[src/rtl/reg_sel_pkg.sv]
// Shared encodings for the register-select decoder: request modes and FSM states.
package reg_sel_pkg;

  localparam logic [1:0] MODE_HOLD  = 2'b00;
  localparam logic [1:0] MODE_PULSE = 2'b01;
  localparam logic [1:0] MODE_SCAN  = 2'b10;
  localparam logic [1:0] MODE_RSVD  = 2'b11;

  typedef enum logic [1:0] {
    ST_IDLE,
    ST_PULSE,
    ST_SCAN
  } state_e;

endpackage

[src/rtl/onehot_dec.sv]
// Combinational index-to-one-hot decoder with an in-range flag for partial output sets.
module onehot_dec #(
  parameter int unsigned SEL_W = 3,
  parameter int unsigned N_OUT = 8
) (
  input  logic [SEL_W-1:0] sel,
  output logic [N_OUT-1:0] onehot,
  output logic             in_range
);

  always_comb begin
    onehot = '0;
    for (int unsigned i = 0; i < N_OUT; i++) begin
      onehot[i] = (sel == SEL_W'(i));
    end
  end

  assign in_range = (32'(sel) < N_OUT);

endmodule

[src/rtl/reg_sel_decoder.sv]
// Registered register-select decoder: one-hot write strobe with hold, timed-pulse and scan modes,
// request/ready handshake, out-of-range detection and a completion flag.
module reg_sel_decoder
  import reg_sel_pkg::*;
#(
  parameter int unsigned SEL_W     = 3,
  parameter int unsigned N_OUT     = 8,
  parameter int unsigned PULSE_LEN = 1
) (
  input  logic             CLK,
  input  logic             RSTN,
  input  logic             EN,
  input  logic             REQ,
  input  logic [1:0]       MODE,
  input  logic [SEL_W-1:0] LINEIN,
  output logic             READY,
  output logic [N_OUT-1:0] LINEOUT,
  output logic             DONE,
  output logic             ERR
);

  localparam int unsigned      IDX_W      = (N_OUT > 1) ? $clog2(N_OUT) : 1;
  localparam logic [7:0]       PULSE_LAST = 8'(PULSE_LEN);
  localparam logic [IDX_W-1:0] SCAN_LAST  = IDX_W'(N_OUT - 1);

  state_e             state_q, state_d;
  logic [N_OUT-1:0]   lineout_q, lineout_d;
  logic               ready_q, ready_d;
  logic               done_q, done_d;
  logic               err_q, err_d;
  logic [7:0]         pulse_cnt_q, pulse_cnt_d;
  logic [IDX_W-1:0]   scan_idx_q, scan_idx_d;

  logic [N_OUT-1:0]   dec_onehot;
  logic               dec_in_range;
  logic               accept;
  logic               bad_req;

  onehot_dec #(
    .SEL_W (SEL_W),
    .N_OUT (N_OUT)
  ) u_dec (
    .sel      (LINEIN),
    .onehot   (dec_onehot),
    .in_range (dec_in_range)
  );

  assign accept  = REQ & ready_q & EN;
  // Scan ignores LINEIN, so only hold and pulse can be out of range.
  assign bad_req = (MODE == MODE_RSVD) || ((MODE != MODE_SCAN) && !dec_in_range);

  always_comb begin
    state_d     = state_q;
    lineout_d   = lineout_q;
    ready_d     = ready_q;
    done_d      = 1'b0;
    err_d       = 1'b0;
    pulse_cnt_d = pulse_cnt_q;
    scan_idx_d  = scan_idx_q;

    if (!EN) begin
      state_d     = ST_IDLE;
      lineout_d   = '0;
      ready_d     = 1'b1;
      pulse_cnt_d = '0;
      scan_idx_d  = '0;
    end else begin
      unique case (state_q)
        ST_IDLE: begin
          ready_d = 1'b1;
          if (accept) begin
            if (bad_req) begin
              err_d     = 1'b1;
              lineout_d = '0;
            end else begin
              case (MODE)
                MODE_HOLD: begin
                  lineout_d = dec_onehot;
                  done_d    = 1'b1;
                end
                MODE_PULSE: begin
                  lineout_d   = dec_onehot;
                  ready_d     = 1'b0;
                  pulse_cnt_d = 8'd1;
                  state_d     = ST_PULSE;
                end
                default: begin
                  lineout_d    = '0;
                  lineout_d[0] = 1'b1;
                  ready_d      = 1'b0;
                  scan_idx_d   = '0;
                  state_d      = ST_SCAN;
                end
              endcase
            end
          end
        end
        ST_PULSE: begin
          // Counter holds the number of cycles the strobe has already been high.
          if (pulse_cnt_q == PULSE_LAST) begin
            lineout_d   = '0;
            done_d      = 1'b1;
            ready_d     = 1'b1;
            pulse_cnt_d = '0;
            state_d     = ST_IDLE;
          end else begin
            pulse_cnt_d = pulse_cnt_q + 8'd1;
          end
        end
        ST_SCAN: begin
          if (scan_idx_q == SCAN_LAST) begin
            lineout_d  = '0;
            done_d     = 1'b1;
            ready_d    = 1'b1;
            scan_idx_d = '0;
            state_d    = ST_IDLE;
          end else begin
            lineout_d  = lineout_q << 1;
            scan_idx_d = scan_idx_q + IDX_W'(1);
          end
        end
        default: begin
          state_d   = ST_IDLE;
          lineout_d = '0;
          ready_d   = 1'b1;
        end
      endcase
    end
  end

  always_ff @(posedge CLK or negedge RSTN) begin
    if (!RSTN) begin
      state_q     <= ST_IDLE;
      lineout_q   <= '0;
      ready_q     <= 1'b1;
      done_q      <= 1'b0;
      err_q       <= 1'b0;
      pulse_cnt_q <= '0;
      scan_idx_q  <= '0;
    end else begin
      state_q     <= state_d;
      lineout_q   <= lineout_d;
      ready_q     <= ready_d;
      done_q      <= done_d;
      err_q       <= err_d;
      pulse_cnt_q <= pulse_cnt_d;
      scan_idx_q  <= scan_idx_d;
    end
  end

  assign READY   = ready_q;
  assign LINEOUT = lineout_q;
  assign DONE    = done_q;
  assign ERR     = err_q;

  a_lineout_onehot0: assert property (@(posedge CLK) disable iff (!RSTN) $onehot0(LINEOUT));
  a_done_err_excl:   assert property (@(posedge CLK) disable iff (!RSTN) !(DONE && ERR));

endmodule

[config.mk]
export PLATFORM = ihp-sg13g2
export DESIGN_NAME = reg_sel_decoder
export DESIGN_NICKNAME = d
export VERILOG_FILES = /design/src/rtl/reg_sel_pkg.sv /design/src/rtl/onehot_dec.sv /design/src/rtl/reg_sel_decoder.sv
export SDC_FILE = /design/constraint.sdc
export NUM_CORES = 1
export LEC_CHECK = 0
export BUFFER_PORTS_ARGS = -buffer_cell sg13g2_buf_2
export CELL_PAD_IN_SITES_DETAIL_PLACEMENT = 0
export CELL_PAD_IN_SITES_GLOBAL_PLACEMENT = 1
export CORE_MARGIN = 25
export CORE_UTILIZATION = 41
export CTS_CLUSTER_DIAMETER = 60
export DETAILED_ROUTE_END_ITERATION = 16
export PLACE_DENSITY_LB_ADDON = 0.3
export SLEW_MARGIN = 25
export SYNTH_ARGS = -nofsm -noshare
export SYNTH_HDL_FRONTEND = slang
export SYNTH_SLANG_ARGS = --single-unit
[constraint.sdc]
create_clock -name CLK -period 1.1 [get_ports CLK]
set_clock_uncertainty 0.1 [all_clocks]
set_input_delay 0.22 -clock CLK [delete_from_list [all_inputs] [get_ports CLK]]
set_output_delay 0.22 -clock CLK [all_outputs]
set_load 0.02 [all_outputs]
==> results of run 1 <==
[worst max path at each step]
stage / end / slack (ns) / cells past startpoint
2_1_floorplan: pulse_cnt_q[7] / 0.008 / 4
3_3_place_gp: READY / -0.04 / 6
3_5_place_dp: READY / -0.06 / 6
4_1_cts: LINEOUT[7] / -0.03 / 5
5_1_grt: LINEOUT[0] / -0.10 / 5
6_report: LINEOUT[1] / -0.007 / 5
[sequential cells by signal, summed over array words and instances, names as in the netlist]
name / cells
pulse_cnt_q: 8
ERR: 1
LINEOUT: 8
DONE: 1
state_q: 2
scan_idx_q: 3
READY: 1
[per-stage QoR]
stage | setup TNS, ns | worst slack [ns] | util [%]
3_5_place_dp | -0.5133 | -0.05838 | 51.81
2_1_floorplan | 0 | 0.008034 | -
4_1_cts | -0.1772 | -0.02991 | 53.19
3_3_place_gp | -0.1979 | -0.04264 | 51.81
6_report | -0.01931 | -0.006871 | 54.40
5_1_grt | -0.7209 | -0.1033 | 54.40
[metal layers]
metal / routed length, µm / part of all wire [%] / global-route usage, % / vias up
Metal4: 152 / 2.8 / 0 / 0
Metal1: - / - / - / 760
Metal2: 2889 / 54 / 11.32 / 602
Metal3: 2335 / 43 / 7.105 / 31
Metal5: 0 / 0 / 0 / -
[worst reg2reg max path, stage by stage, from the launching register on]
cell and delay (ns):
sg13g2_dfrbpq_2 0.19, sg13g2_nor4_2 0.19, sg13g2_nand4_1 0.16, sg13g2_nand3_1 0.09, sg13g2_buf_8 0.10, sg13g2_mux2_1 0.15
[synthesized netlist by cell type (all sizes together)]
master  number
a21o         5
a21oi       12
a221oi       1
a22oi        1
and2         4
and3         4
and4         1
buf          7
dfrbpq      24
inv         10
mux2        11
nand2       11
nand2b       6
nand3        8
nand3b       2
nand4        3
nor2         8
nor2b        8
nor3        18
nor4         7
o21ai       12
or2          1
or3          2
or4          1
[logic make-up (layout without fill, tap and decap cells)]
| family | after synthesis | in the layout | synth area share [%] |
|---|---|---|---|
| AO/OA/AOI/OAI | 31 | 31 | 11.82 |
| flip-flops | 24 | 24 | 44.54 |
| buffers and inverters | 17 | 87 | 4.674 |
| AND/OR/NAND/NOR | 84 | 84 | 31.41 |
| multiplexers | 11 | 11 | 7.560 |
[timing repair]
action                                  4_1_cts  5_1_grt
setup buffers                                 1        6
gates resized for setup                       2       12
pin swaps                                     3        5
gates cloned                                  0        0
endpoints found under the setup margin       16       18
[power by group through the flow]
stage	clock network, µW	registers, µW	logic (µW)
2_1_floorplan	0	1240	113
3_3_place_gp	0	1240	208
3_5_place_dp	0	1240	212
4_1_cts	361	1220	213
5_1_grt	391	1220	250
6_report	352	1220	223
[layout make-up]
class	instances	area, µm²
Inverter	10	54.43
Clock buffer	5	72.58
Sequential cell	24	1183
Timing Repair Buffer	72	615.1
Fill cell	375	2747
Multi-Input combinational cell	126	1352
==> results.md, run 1 <==
* Result of the run: complete, but fails checks
* Failing checks: setup timing
* Number of antenna violations at the first check in global routing at 0
* Post-route design area at 3277 µm²
* Placeable core region at approximately 6000 µm²
* Synthesis-stage register bit count at 24
* Crit. Startpoint: pulse_cnt_q[7]
* Top cell type's share of synthesized area at between 40 and 50%
* Kind of end point of the critical path: flip-flop
* Hold path startpoint: EN
* Max Root-Sink Buffers at 2
* Number of distinct library cells after synthesis at 30
* Count of yosys warnings during synthesis at 1
* Fraction of final layout cells sized beyond drive strength 1 at 21.94%
* Final Max Slew Viols at 0
* Remaining global-route overflow at 0
* Worst max-slew margin expressed relative to the limit at between 90% and 100%
* Number of placed cells counting well taps at around 230
* Detailed-route wire length at ~5.4 mm
* Number of placed I/O pins at 20
* Buffers plus inverters on the worst setup path at 1
* Number of placement rows at 20
* Worst path max stage delay at roughly 0.19 ns
* Startpoint-to-endpoint class of the critical path: flip-flop to flip-flop
* Net count of the finished layout at 248
* Design internal power at roughly 1500 µW
* Min setup slack post-route at -0.006871 ns
* Chip Height at approximately 130 µm
* Final Wtd Congestion at approximately 0.48
* Worst reg-to-reg setup slack at -0.007 ns
* Post-synth top area cell: sg13g2_dfrbpq_1
* Endpoint with the worst hold slack: pulse_cnt_q[3]
* Clock transition at path regs at 0.05 ns
* DRC violation count after routing at 0
* Count of H-tree levels built during CTS at 2
* Count of final setup violators at 6
* Overall die area at between 15000 and 20000 µm²
* Number of inserted diodes at 0
* Reg-to-Reg Start: pulse_cnt_q[7]
* Synthesized Nets at about 180
* Worst endpoint required time at 1.07 ns
* RSZ-0062 raised after global routing: true
* Clock insertion delay at the later pin of the skew report at 0.19 ns
* Proportion of total power due to net switching at approximately 18%
* Critical path cell sequence: nor4_2, nand4_1, nand3_1, buf_8, mux2_1
* Flop pwr share at ~68%
* Part of the total power dissipated in combinational logic at between 10% and 20%
* End of the worst register-to-register path: LINEOUT[1]
* Leakage power summed over all cells at ~0.18 µW
* Post-detail-place hpwl at between 4 and 5 mm
* Largest vdd supply drop at approximately 2.9 mV
* Pin count of the biggest net entering global routing at 9
* Most common cell after layout, fill and taps aside: sg13g2_buf_1
* CTS Hold Bufs at 0
* Power density over the cells at around 550 nW/µm²
* Max FO, Critical Path at 7
* Number of failing hold endpoints at the final stage at 0
* Min-Delay Path Depth at 3
* Critical-path top delay cell: sg13g2_dfrbpq_2
* Arrival time at the worst endpoint at 1.08 ns
* Number of buffers created by CTS at 5
* Highest-count cells in the layout ignoring fill and taps: sg13g2_buf_1 (40), sg13g2_buf_2 (29), sg13g2_dfrbpq_1 (20)
* Count of routing violations after the opening detailed-route iteration at 75
* Minimum period implied by the final worst setup slack at ~1.1 ns
* Port Buffers at 19
* Filler-free cell count of the finished design at between 200 and 250
* GRT Util Overall at roughly 4.5%
* Top cells by area, synth: sg13g2_dfrbpq_1 (45%), sg13g2_mux2_1 (7.6%), sg13g2_nor3_1 (6.2%)
* NetSw at about 320 µW
* Vias per Instance at approximately 5.9
* Worst-margin pin slew at 0.1916 ns
* Depth of the worst register-to-register path at 5
* Number of clock sinks at 24
* Fmax at between 900 and 1000 MHz
* Clock network power share at around a fifth
* Clk root buf: sg13g2_buf_4
* First-pass iteration count of the detailed router at 4
* Number of max-fanout violations in the final report at 0
* ANT nets after route at 0
* Startpoint type of the worst setup path: flip-flop
* Sequential-to-total area share from yosys stat at about 45%
* Number of vias after detailed routing at 1393
* CP delay by family, top: simple AND/OR/NAND/NOR gates
* Period utilization at 100.6%
* Via count of the first global-routing pass at roughly 1500
* Netlist area before placement at approximately 2600 µm²
* Final total power at between 1500 and 2000 µW
* Worst hold path type: input pin to flip-flop
* Number of maximum-capacitance violations at 0
* Starting utilization of the core area at a little over two fifths
* Cell count after synthesis at ~170
* Placement-stage cell area at about 3100 µm²
* Die boundary width at ~130 µm
* Wire length of the first global-routing pass at between 8 and 9 mm
* CTS tree: built
* Hold slack final at between 0.1 and 0.15 ns
* Area growth from synthesis to final layout at 24.12%
* Synthesized area per cell at roughly 16 µm²
* Mean routed wirelength per cell at roughly 23 µm
* Number of tapcells at 0
Power figures use the tool's default switching activity.
==> run 2, diff against run 1 <==
--- a/config.mk
+++ b/config.mk
@@ -8,7 +8,7 @@
 export BUFFER_PORTS_ARGS = -buffer_cell sg13g2_buf_2
 export CELL_PAD_IN_SITES_DETAIL_PLACEMENT = 0
 export CELL_PAD_IN_SITES_GLOBAL_PLACEMENT = 1
-export CORE_MARGIN = 25
+export CORE_MARGIN = 24
 export CORE_UTILIZATION = 41
 export CTS_CLUSTER_DIAMETER = 60
 export DETAILED_ROUTE_END_ITERATION = 16
==> results.md, run 2 (synthesized netlist as in run 1, its figures left out) <==
* Starting utilization of the core area at 43.56% (-0.26 points)
* Metal4 wire length at 186 µm (+22%)
* Startpoint type of the worst setup path: flip-flop
* Area growth from synthesis to final layout at 24.19% (about the same)
* Count of final setup violators at 0 (-6)
* Number of failing hold endpoints at the final stage at 0 (unchanged)
* Net count of the finished layout at 245 (-1.2%)
* Number of vias after detailed routing at 1421 (+2.0%)
* Worst hold path type: input pin to flip-flop
* RSZ-0062 raised after global routing: true
* Vias per Instance at 6.073 (+3.3%)
* Via count of the first global-routing pass at 1468 (+0.068%)
* Design internal power at 1486 µW (+0.31%)
* Die boundary width at 128.2 µm (-1.5%)
* Area of the multi-input gates at 1361 µm² (+0.67%)
* Overall die area at 16450 µm² (-3.0%)
* Fraction of final layout cells sized beyond drive strength 1 at 23.08% (+1.1 points)
* Number of max-fanout violations in the final report at 0 (unchanged)
* Worst endpoint required time at 1.08 ns (about the same)
* Result of the run: complete, no violations
* Register cell area after layout at 1185 µm² (+0.15%)
* Clock insertion delay at the later pin of the skew report at 0.19 ns (about the same)
* Startpoint-to-endpoint class of the critical path: flip-flop to flip-flop
* First-pass iteration count of the detailed router at 4 (unchanged)
* Chip Height at 128.2 µm (-1.5%)
* Metal2 wire length at 2.845 mm (-1.5%)
* Port Buffers at 19 (unchanged)
* GRT Util Overall at 4.709% (+0.22 points)
* Worst max-slew margin expressed relative to the limit at 92.44% (about the same)
* Hold slack final at 0.1103 ns (-0.004910 ns)
* DRC violation count after routing at 0 (unchanged)
* Number of inserted diodes at 0 (unchanged)
* Max Root-Sink Buffers at 2 (unchanged)
* Number of clock sinks at 24 (unchanged)
* NetSw at 322.4 µW (+1.8%)
* Detail Route Metal3 WL at 2.354 mm (+0.81%)
* Count of H-tree levels built during CTS at 2 (unchanged)
* Number of antenna violations at the first check in global routing at 0 (unchanged)
* Mean routed wirelength per cell at 23.02 µm (+1.5%)
* Flop pwr share at 67.6% (-0.4 points)
* Pin count of the biggest net entering global routing at 9 (unchanged)
* Arrival time at the worst endpoint at 1.08 ns (about the same)
* Post-placement setup slack at -0.08698 ns (-0.02860 ns)
* Count of routing violations after the opening detailed-route iteration at 103 (+37%)
* Number of fillers in the final layout at 349 (-6.9%)
* Period utilization at 99.93% (-0.69 points)
* Number of maximum-capacitance violations at 0 (unchanged)
* Leakage power summed over all cells at 0.1893 µW (+4.4%)
* Number of buffers created by CTS at 5 (unchanged)
* ANT nets after route at 0 (unchanged)
* Final Max Slew Viols at 0 (unchanged)
* Fmax at 909.7 MHz (+0.69%)
* Number of placement rows at 20 (unchanged)
* Min setup slack post-route at 0.0007535 ns (+0.007624 ns)
* Clk root buf: sg13g2_buf_4
* Final Wtd Congestion at 0.4653 (-2.5%)
* Number of placed I/O pins at 20 (unchanged)
* Power density over the cells at 551.6 nW/µm² (+0.52%)
* Placeable core region at 6060 µm² (+0.60%)
* Highest-count cells in the layout ignoring fill and taps: sg13g2_buf_1 (38), sg13g2_buf_2 (27), sg13g2_dfrbpq_1 (19)
* Number of tapcells at 0 (unchanged)
* Kind of end point of the critical path: flip-flop
* Most common cell after layout, fill and taps aside: sg13g2_buf_1
* CTS tree: built
* Largest vdd supply drop at 2.809 mV (-3.2%)
* Clock transition at path regs at 0.05 ns (about the same)
* Worst-margin pin slew at 0.1896 ns (-0.001942 ns)
* Proportion of total power due to net switching at 17.83% (+0.22 points)
* Detailed-route wire length at 5.386 mm (+0.17%)
* Part of the total power dissipated in combinational logic at 12.7% (+0.3 points)
* Remaining global-route overflow at 0 (unchanged)
* Wire length of the first global-routing pass at 8.596 mm (-3.8%)
* Max FO, Critical Path at 7 (unchanged)
* Clock network power share at 19.6% (about the same)
* Post-route core utilization at 54.10% (-0.30 points)
* Post-detail-place hpwl at 4.285 mm (-3.1%)
* Minimum period implied by the final worst setup slack at 1.099 ns (-0.007624 ns)
[run 2: worst paths after layout]
kind,startpoint,slack (ns),end,cells after the start
min reg2reg,LINEOUT[5],0.21,LINEOUT[5],2
max,pulse_cnt_q[4],0.0008,LINEOUT[1],5
min,EN,0.11,pulse_cnt_q[3],3
min in group asynchronous,RSTN,0.17,state_q[1],1
max in group asynchronous,RSTN,0.52,scan_idx_q[1],2
max reg2reg,pulse_cnt_q[4],0.0008,LINEOUT[1],5
[run 2: area by class of cell]
class	count	area share, %
sequential	24	36.14
clock buffer	5	2.214
inverter	10	1.660
timing repair buffer	69	18.48
multi-input combinational	126	41.51
[run 2: per-stage QoR]
step / cell area, µm² / std cells / power [µW] / setup TNS, ns
after floorplan: 2640 / 167 / 1353 / 0
after global placement: 3137 / 226 / 1450 / -0.3165
after detailed placement: 3137 / 226 / 1454 / -0.2908
after CTS: 3235 / 234 / 1807 / -0.02375
after global routing: 3279 / 234 / 1873 / -0.6787
final: 3279 / 234 / 1808 / 0
[run 2: power groups by stage]
stage | combinational (µW) | sequential [µW] | clock [µW]
final | 230 | 1220 | 355
after CTS | 220 | 1220 | 366
after floorplan | 113 | 1240 | 0
after detailed placement | 218 | 1240 | 0
after global placement | 214 | 1240 | 0
after global routing | 253 | 1220 | 396
[run 2: routing by layer]
metal | vias up | share of wire, % | global-route usage [%]
Metal1 | 748 | - | -
Metal2 | 632 | 53 | 11.86
Metal3 | 41 | 44 | 7.491
Metal4 | 0 | 3.5 | 0
Metal5 | - | 0 | 0
[run 2: worst max-delay path, stage by stage (launching register included)]
cell             delay [ns]
sg13g2_dfrbpq_2        0.19
sg13g2_nor4_2          0.18
sg13g2_nand4_1         0.16
sg13g2_nand3_1         0.10
sg13g2_buf_8           0.10
sg13g2_mux2_1          0.16
[run 2: repair_timing]
item / 4_1_cts / 5_1_grt
endpoints found under the setup margin: 12 / 17
resized for setup: 3 / 11
pin swaps: 3 / 9
setup buffers: 3 / 3
hold buffers: 0 / 0
